**src/rtl/coord_frame_pkg.sv**
```systemverilog
// Shared constants, state types and checksum helper for the coordinate-frame
// UART transmitter and its matching receiver.
package coord_frame_pkg;

  localparam logic [7:0]  FRAME_HDR0    = 8'hAA;
  localparam logic [7:0]  FRAME_HDR1    = 8'h55;
  localparam int unsigned FRAME_BYTES   = 15;
  localparam int unsigned PAYLOAD_BYTES = 12;

  typedef enum logic [1:0] {
    F_IDLE,
    F_SEND,
    F_DONE
  } frame_state_t;

  typedef enum logic [1:0] {
    B_IDLE,
    B_START,
    B_DATA,
    B_STOP
  } byte_state_t;

  // Mod-256 sum of the payload bytes; byte order does not matter for a sum.
  function automatic logic [7:0] payload_sum(input logic [8*PAYLOAD_BYTES-1:0] p);
    logic [7:0] s;
    s = '0;
    for (int unsigned i = 0; i < PAYLOAD_BYTES; i++) begin
      s = s + p[8*i +: 8];
    end
    return s;
  endfunction

endpackage

```
**src/rtl/uart_byte_tx.sv**
```systemverilog
// 8N1 byte serialiser. A start request arriving in the last stop-bit cycle is
// accepted directly, so consecutive bytes leave no idle gap on the line.
module uart_byte_tx
  import coord_frame_pkg::*;
#(
  parameter int unsigned CLKS_PER_BIT = 434
) (
  input  logic       clk,
  input  logic       rst,
  input  logic [7:0] data,
  input  logic       start,
  output logic       tx,
  output logic       byte_done
);

  localparam int unsigned      CNT_W    = (CLKS_PER_BIT > 1) ? $clog2(CLKS_PER_BIT) : 1;
  localparam logic [CNT_W-1:0] CNT_LAST = CNT_W'(CLKS_PER_BIT - 1);

  byte_state_t      state;
  logic [CNT_W-1:0] cnt;
  logic [2:0]       bit_idx;
  logic [7:0]       shreg;
  logic             bit_end;

  assign bit_end   = (cnt == CNT_LAST);
  assign byte_done = (state == B_STOP) && bit_end;

  always_ff @(posedge clk) begin
    if (rst) begin
      state   <= B_IDLE;
      cnt     <= '0;
      bit_idx <= '0;
      shreg   <= '0;
      tx      <= 1'b1;
    end else begin
      case (state)
        B_IDLE: begin
          cnt <= '0;
          if (start) begin
            state <= B_START;
            shreg <= data;
            tx    <= 1'b0;
          end
        end
        B_START: begin
          if (bit_end) begin
            cnt     <= '0;
            bit_idx <= '0;
            state   <= B_DATA;
            tx      <= shreg[0];
          end else begin
            cnt <= cnt + 1'b1;
          end
        end
        B_DATA: begin
          if (bit_end) begin
            cnt <= '0;
            if (bit_idx == 3'd7) begin
              state <= B_STOP;
              tx    <= 1'b1;
            end else begin
              bit_idx <= bit_idx + 3'd1;
              tx      <= shreg[1];
              shreg   <= {1'b0, shreg[7:1]};
            end
          end else begin
            cnt <= cnt + 1'b1;
          end
        end
        B_STOP: begin
          if (bit_end) begin
            cnt <= '0;
            if (start) begin
              state <= B_START;
              shreg <= data;
              tx    <= 1'b0;
            end else begin
              state <= B_IDLE;
            end
          end else begin
            cnt <= cnt + 1'b1;
          end
        end
        default: begin
          state <= B_IDLE;
          tx    <= 1'b1;
        end
      endcase
    end
  end

endmodule

```
**src/rtl/coord_frame_tx.sv**
```systemverilog
// Coordinate-frame transmitter: captures an x/y/z triple and sends
// AA 55, x, y, z (big-endian) and a payload checksum as 8N1 bytes.
module coord_frame_tx
  import coord_frame_pkg::*;
#(
  parameter int unsigned CLK_FREQ = 50_000_000,
  parameter int unsigned BAUD     = 115200
) (
  input  logic        clk,
  input  logic        rst,
  input  logic [31:0] x,
  input  logic [31:0] y,
  input  logic [31:0] z,
  input  logic        in_valid,
  output logic        in_ready,
  output logic        tx,
  output logic        busy,
  output logic        done
);

  localparam int unsigned CLKS_PER_BIT = CLK_FREQ / BAUD;
  localparam logic [3:0]  LAST_IDX     = 4'(FRAME_BYTES - 1);

  frame_state_t state;
  logic [3:0]   idx;
  logic [95:0]  shadow;
  logic [7:0]   csum;
  logic         capture;
  logic         start;
  logic         byte_done;
  logic [7:0]   byte_data;

  function automatic logic [7:0] frame_byte(input logic [3:0] k, input logic [95:0] p,
                                            input logic [7:0] c);
    if (k == 4'd0)                    return FRAME_HDR0;
    else if (k == 4'd1)               return FRAME_HDR1;
    else if (k <= 4'd13)              return p[8*(13 - int'(k)) +: 8];
    else                              return c;
  endfunction

  assign capture = in_valid && in_ready;
  assign csum    = payload_sum(shadow);

  // The first header byte is started on the capture edge itself, and each
  // following byte on the last stop-bit cycle of its predecessor.
  always_comb begin
    start     = 1'b0;
    byte_data = FRAME_HDR0;
    if (capture) begin
      start = 1'b1;
    end else if (state == F_SEND && byte_done && idx != LAST_IDX) begin
      start     = 1'b1;
      byte_data = frame_byte(idx + 4'd1, shadow, csum);
    end
  end

  always_ff @(posedge clk) begin
    if (rst) begin
      state    <= F_IDLE;
      idx      <= '0;
      shadow   <= '0;
      in_ready <= 1'b1;
      busy     <= 1'b0;
      done     <= 1'b0;
    end else begin
      case (state)
        F_IDLE, F_DONE: begin
          done <= 1'b0;
          if (capture) begin
            shadow   <= {x, y, z};
            idx      <= '0;
            state    <= F_SEND;
            busy     <= 1'b1;
            in_ready <= 1'b0;
          end else begin
            state    <= F_IDLE;
            busy     <= 1'b0;
            in_ready <= 1'b1;
          end
        end
        F_SEND: begin
          if (byte_done) begin
            if (idx == LAST_IDX) begin
              state    <= F_DONE;
              done     <= 1'b1;
              busy     <= 1'b0;
              in_ready <= 1'b1;
            end else begin
              idx <= idx + 4'd1;
            end
          end
        end
        default: begin
          state    <= F_IDLE;
          busy     <= 1'b0;
          done     <= 1'b0;
          in_ready <= 1'b1;
        end
      endcase
    end
  end

  uart_byte_tx #(
    .CLKS_PER_BIT(CLKS_PER_BIT)
  ) u_byte_tx (
    .clk       (clk),
    .rst       (rst),
    .data      (byte_data),
    .start     (start),
    .tx        (tx),
    .byte_done (byte_done)
  );

endmodule
```
**config.mk**
```make
export PLATFORM = asap7
export DESIGN_NAME = coord_frame_tx
export DESIGN_NICKNAME = d
export VERILOG_FILES = /design/src/rtl/coord_frame_pkg.sv /design/src/rtl/uart_byte_tx.sv /design/src/rtl/coord_frame_tx.sv
export SDC_FILE = /design/constraint.sdc
export NUM_CORES = 1
export LEC_CHECK = 0
export BUFFER_PORTS_ARGS = -buffer_cell BUFx2_ASAP7_75t_R
export CORE_UTILIZATION = 60
export CORNER = TC
export DETAILED_ROUTE_END_ITERATION = 10
export MAX_ROUTING_LAYER = M5
export PLACE_DENSITY_LB_ADDON = 0.08
export SLEW_MARGIN = 20
export SYNTH_ARGS = -nofsm -noshare
export SYNTH_HDL_FRONTEND = slang
export SYNTH_SLANG_ARGS = --single-unit
```
**constraint.sdc**
```tcl
# times in ps, capacitances in fF
create_clock -name clk -period 860 [get_ports clk]
set_input_delay 86 -clock clk [delete_from_list [all_inputs] [get_ports clk]]
set_output_delay 86 -clock clk [all_outputs]
set_load 2 [all_outputs]
```
Yosys cells after proc, flatten, opt, wreduce, memory -nomap -nowiden --
Cells that the tools add are included. W data, S select, Z words.
Operators by class: add/sub/neg operators 15, magnitude comparators 1, equal/unequal tests 20, shift operators 1, muxes and demuxes 47, bitwise operators 1, reduce and logical (&&, ||, !) cells 21
Operator list (count):
- $shiftx A96 B8 Y8 | 1
- $add A8 B8 Y8 | 11
- $mux W8 | 9
- $pmux W8 S3 | 1
- $pmux W9 S2 | 1
- $mux W1 | 15
- $mux W2 | 7
- $mux W4 | 3
- $reduce_and A4 Y1 | 3
- $ne A2 B1 Y1 const B | 5
- $ne A2 B2 Y1 const B | 5
- $add A9 B1 Y9 const B | 1
- $eq A9 B9 Y1 const B | 1
- $mux W3 | 3
- $mux W9 | 1
- $pmux W2 S4 | 1
- $pmux W4 S2 | 1
- $eq A2 B2 Y1 const B | 3
- $pmux W3 S2 | 1
- $reduce_and A2 Y1 | 3
- $reduce_and A5 Y1 | 1
- $sub A4 B4 Y5 const A | 1
- $add A4 B1 Y4 const B | 1
- $eq A2 B1 Y1 const B | 2
- other kinds (18) | 25
Word-level totals: flip-flop bits (word level) 128, bits of input ports 99, output and inout bits 4, word-level logic and storage cells 117

Logic depth before layout (Yosys ltp) --
depth after elaboration 19, mapped depth 21, mapped depth without buffers 21

By module --
A second synthesis with hierarchy kept.
Second synthesis, totals: cell total of the unflattened synthesis 818, area, all modules 111.624 um^2
Modules (own cells, without submodules):
- coord_frame_tx | times used 1, cells each 688, area each 94.683 um^2, seq. area each 30.326 um^2
- uart_byte_tx | times used 1, cells each 130, area each 16.942 um^2, seq. area each 6.707 um^2

Worst setup path after synthesis --
Ideal clock, no wire load.
path type reg-to-reg, from register shadow[34], to register u_byte_tx.shreg[6], setup time 17.6 ps, data arrival time 706.9 ps, required time 842.4 ps, slack 135.5 ps, cell stages (with the launch flop) 22, path buffers 0, period minus slack after synthesis 724.5 ps, cell sequence DFFHQNx1 > INVx1 > FAx1 > FAx1 > FAx1 > INVx1 > FAx1 > INVx1 > FAx1 > INVx1 > AND2x2 > INVx1 > FAx1 > INVx1 > FAx1 > FAx1 > XNOR2x2 > XNOR2x2 > OA21x2 > OA211x2 > OAI22x1 > OA21x2
On the way: cells in the longest elaborated chain, start to end 16
Ends and longest elaborated chain:
- start, declared | line coord_frame_tx.sv:26 | logic [95:0] shadow;
- start signal, assigned | line coord_frame_tx.sv:70 | shadow <= {x, y, z};
- $add A8 B8 Y8 * (8 in a row) | line coord_frame_pkg.sv:28 | s = s + p[8*i +: 8];
- $mux W8 * | line coord_frame_tx.sv:37 | else if (k <= 4'd13) return p[8*(13 - int'(k)) +: 8];
- $mux W8 * | line coord_frame_tx.sv:36 | else if (k == 4'd1) return FRAME_HDR1;
- $mux W8 * | line coord_frame_tx.sv:35 | if (k == 4'd0) return FRAME_HDR0;
- $mux W8 * | line coord_frame_tx.sv:51 | end else if (state == F_SEND && byte_done && idx != LAST_IDX) begin
- $mux W8 * | line coord_frame_tx.sv:49 | if (capture) begin
- $mux W8 * | line uart_byte_tx.sv:39, uart_byte_tx.sv:73
- $mux W8 | line uart_byte_tx.sv:71 | if (bit_end) begin
- $pmux W8 S3 * | line uart_byte_tx.sv:36 | case (state)
- end signal, assigned | line uart_byte_tx.sv:41 | shreg <= data;
- end signal, assigned | line uart_byte_tx.sv:64 | shreg <= {1'b0, shreg[7:1]};
- end signal, assigned | line uart_byte_tx.sv:75 | shreg <= data;
- end, declared | line uart_byte_tx.sv:22 | logic [7:0] shreg;
Mark *: on every way between the ends. The rest lies on a longest branch, timed or not. The select of a mux whose other input is x is not followed. A chain may end at the register's enable or synchronous reset.

Worst setup path after layout --
Same ends and word-level chain as after synthesis.

==> flow_summary_export.csv <==
group,metric,value,unit
global_route,grt_first_pass_wirelength,4.134,mm
die,io_pins,103,
sta,hold_ws,30.96,ps
critical_path,path_delay_family,"adder cells",
sta,fin_crit_sh,0.9049,
route,drtIter0Drc,227,
logic_synthesis,netlist_instances,863,
pwr,vdd.ir_drop.worst,4318,uV
route,first_pass_iters,4,
logic_synthesis,synthFlopType,"DFFHQNx1",
layout,finalInstanceArea,126.2,um2
critical_path,worstPathRequired,931,ps
layout,multi_input_area,67.68,um2
die,start_util,0.6169,
outcome,outcome,"finished with violations",
sta,setup_viol,0,
logic_synthesis,ys_seq_area_frac,0.3229,
critical_path,end_kind,"flop",
layout,seqCellArea,37.03,um2
die,die_area,250.4,um2
critical_path,worstPathArrival,849,ps
cts,clock_latency,86,ps
die,num_rows,50,
outcome,violations,"slew limit",
cts,cts_tree,"built",
layout,final_common_cell,"DFFHQNx1",
critical_path,critical_path.max_fanout,2,
placed_design,dp_slack,80.76,ps
sta,max_slew_margin,-0.06197,
job,maxCapViolations,0,
route,viasPerCell,7.899,
logic_synthesis,netlist_area,114.7,um2
global_route,grt_max_degree,110,
pwr,power,0.0008492,W
cts,cts_made_buffers,17,
die,die_w,15.82,um
sta,slew_viol_final,43,
placed_design,io_buffers,102,
route,wl_per_cell,2.526,um
pwr,power_density,6727,nW/um2
placed_design,dp_hpwl,1.983,mm
critical_path,crit_chain,"INVx1 > FAx1 > FAx1 > FAx1 > INVx1 > FAx1 > INVx1 > FAx1 > INVx1 > AND2x2 > INVx1 > FAx1 > INVx1 > FAx1 > FAx1 > XNOR2x2 > XNOR2x2 > OA21x2 > OA211x2 > OAI22x1 > OA21x2",
cts,clock_path_buffers,2,
global_route,track_usage,0.1714,
logic_synthesis,yosysWarningCount,1,
pwr,leakagePower,102.8,nW
logic_synthesis,ys_seq_elements,127,
critical_path,critical-path-max-stage-delay,82,ps
critical_path,path_common_cell,"FAx1",
logic_synthesis,ys_types,40,
logic_synthesis,async_flop_share,0,
global_route,grt_pass1_vias,7907,
cts,cts_setup_buffers,0,
placed_design,globalplace.congestion,0.7314,
critical_path,crit_slowest_cell,"FAx1",
die,fp.dieH,15.82,um
placed_design,placed_area,121.0,um2
die,core-area,185.9,um2
global_route,grt_overflow_total,0,
layout,area_growth,10.09,%
cts,clkSinkCount,127,
layout,mostFrequentLayoutCells,"DFFHQNx1 (127), INVx1 (119), OA211x2 (113)",
route,drc,0,
route,wl,2.637,mm
hold_path,worst_hold_path_type,"in2reg",
logic_synthesis,syn_nets,1027,
cts,root_buffer,"BUFx4",
layout,nets,1095,
logic_synthesis,avgSynthCellArea,0.1329,um2
critical_path,critical_path_buf_inv_count,6,
sta,finalWorstSetupSlack,81.81,ps
sta,worst_pin_slew,339.8,ps
critical_path,startpoint_type,"flop",
layout,diodes,0,
sta,hold_violations,0,
sta,final.setup_skew,5.865,ps
sta,tns,0,ps
sta,finalCriticalPeriod,778.2,ps
cts,htreeDepth,4,
critical_path,crit_type,"reg2reg",
sta,rsz0062_at_grt,"no",
cts,ctsResizeCount,0,
cts,path_clk_slew,17,ps
layout,drive_above_1_share,0.4004,
cts,hold_buffers,0,
route,detail-route-antenna-nets,0,
sta,fmax,1285,MHz
route,via_count,8247,
layout,n_fill_cell,954,
flip-flops by register name (all words and copies together), names as in the netlist, 2 cells and up:
name,flops
u_byte_tx.shreg,8
idx,4
u_byte_tx.bit_idx,3
u_byte_tx.cnt,9
u_byte_tx.state,2
shadow,96
layer usage:
metal / track usage / routed length (um) / up-vias
M6: - / 0 / 0
M5: 0.04362 / 122 / 0
M2: 0.2954 / 903 / 4546
M4: 0.03705 / 310 / 106
M1: - / - / 2968
M7: - / 0 / -
M3: 0.2660 / 1301 / 627
where the power goes:
group	leakage, nW	internal, W	switching [W]
clock network	7.55	0.000110	0.0000786
registers	28.6	0.000196	0.0000154
logic	66.6	0.000230	0.000218
final timing paths:
check	to	cells after the start	startpoint	slack (ps)
worst max-delay path	u_byte_tx.shreg[6]	21	shadow[34]	82
worst min-delay path	shadow[15]	2	z[15]	31
worst max register to register	u_byte_tx.shreg[6]	21	shadow[34]	82
worst min register to register	done	1	done	60
cell type report:
cell class,count,share of cell area
clock inverter,9,0.006698
sequential,127,0.2933
inverter,123,0.04319
tap,100,0.02310
timing repair buffer,106,0.06259
multi-input combinational,556,0.5361
clock buffer,23,0.03499
per-stage QoR:
| stage | std cells | util |
|---|---|---|
| after CTS | 1044 | 0.6791 |
| after global routing | 1044 | 0.6791 |
| after floorplan | 863 | - |
| final | 1044 | 0.6791 |
| after detailed placement | 1012 | 0.6508 |
| after global placement | 1012 | 0.6508 |
kinds of logic after synthesis:
group,Yosys count,share of synthesized area
XOR/XNOR,37,0.05175
flip-flops,127,0.3229
adder cells (fa/ha/maj),67,0.1180
AO/OA/AOI/OAI,278,0.2834
buffers and inverters,180,0.08684
AND/OR/NAND/NOR,174,0.1371
cell usage after synthesis (3+ instances only):
library cell  instances  share of area
AOI21x1               7         0.0071
BUFx6f                4         0.0051
AND3x1               16          0.012
AOI211x1              6         0.0092
BUFx2                48          0.031
NAND2x1              81          0.062
AO21x1               86          0.066
AO221x1               7         0.0089
XOR2x2                6         0.0084
XNOR2x2              31          0.043
INVx1               120          0.046
OR2x2                12         0.0092
FAx1                 65           0.12
OA21x2               11         0.0098
OAI22x1               3         0.0038
OA222x2              10          0.015
OA31x2                3         0.0057
DFFHQNx1            127           0.32
OAI21x1               3         0.0031
OA22x2               18          0.023
AND2x2               26          0.020
BUFx3                 5         0.0038
AOI221x1              3         0.0053
NOR2x1               11         0.0084
OR3x1                18          0.014
OA211x2             113           0.11
(Power assumes the default switching activity.)
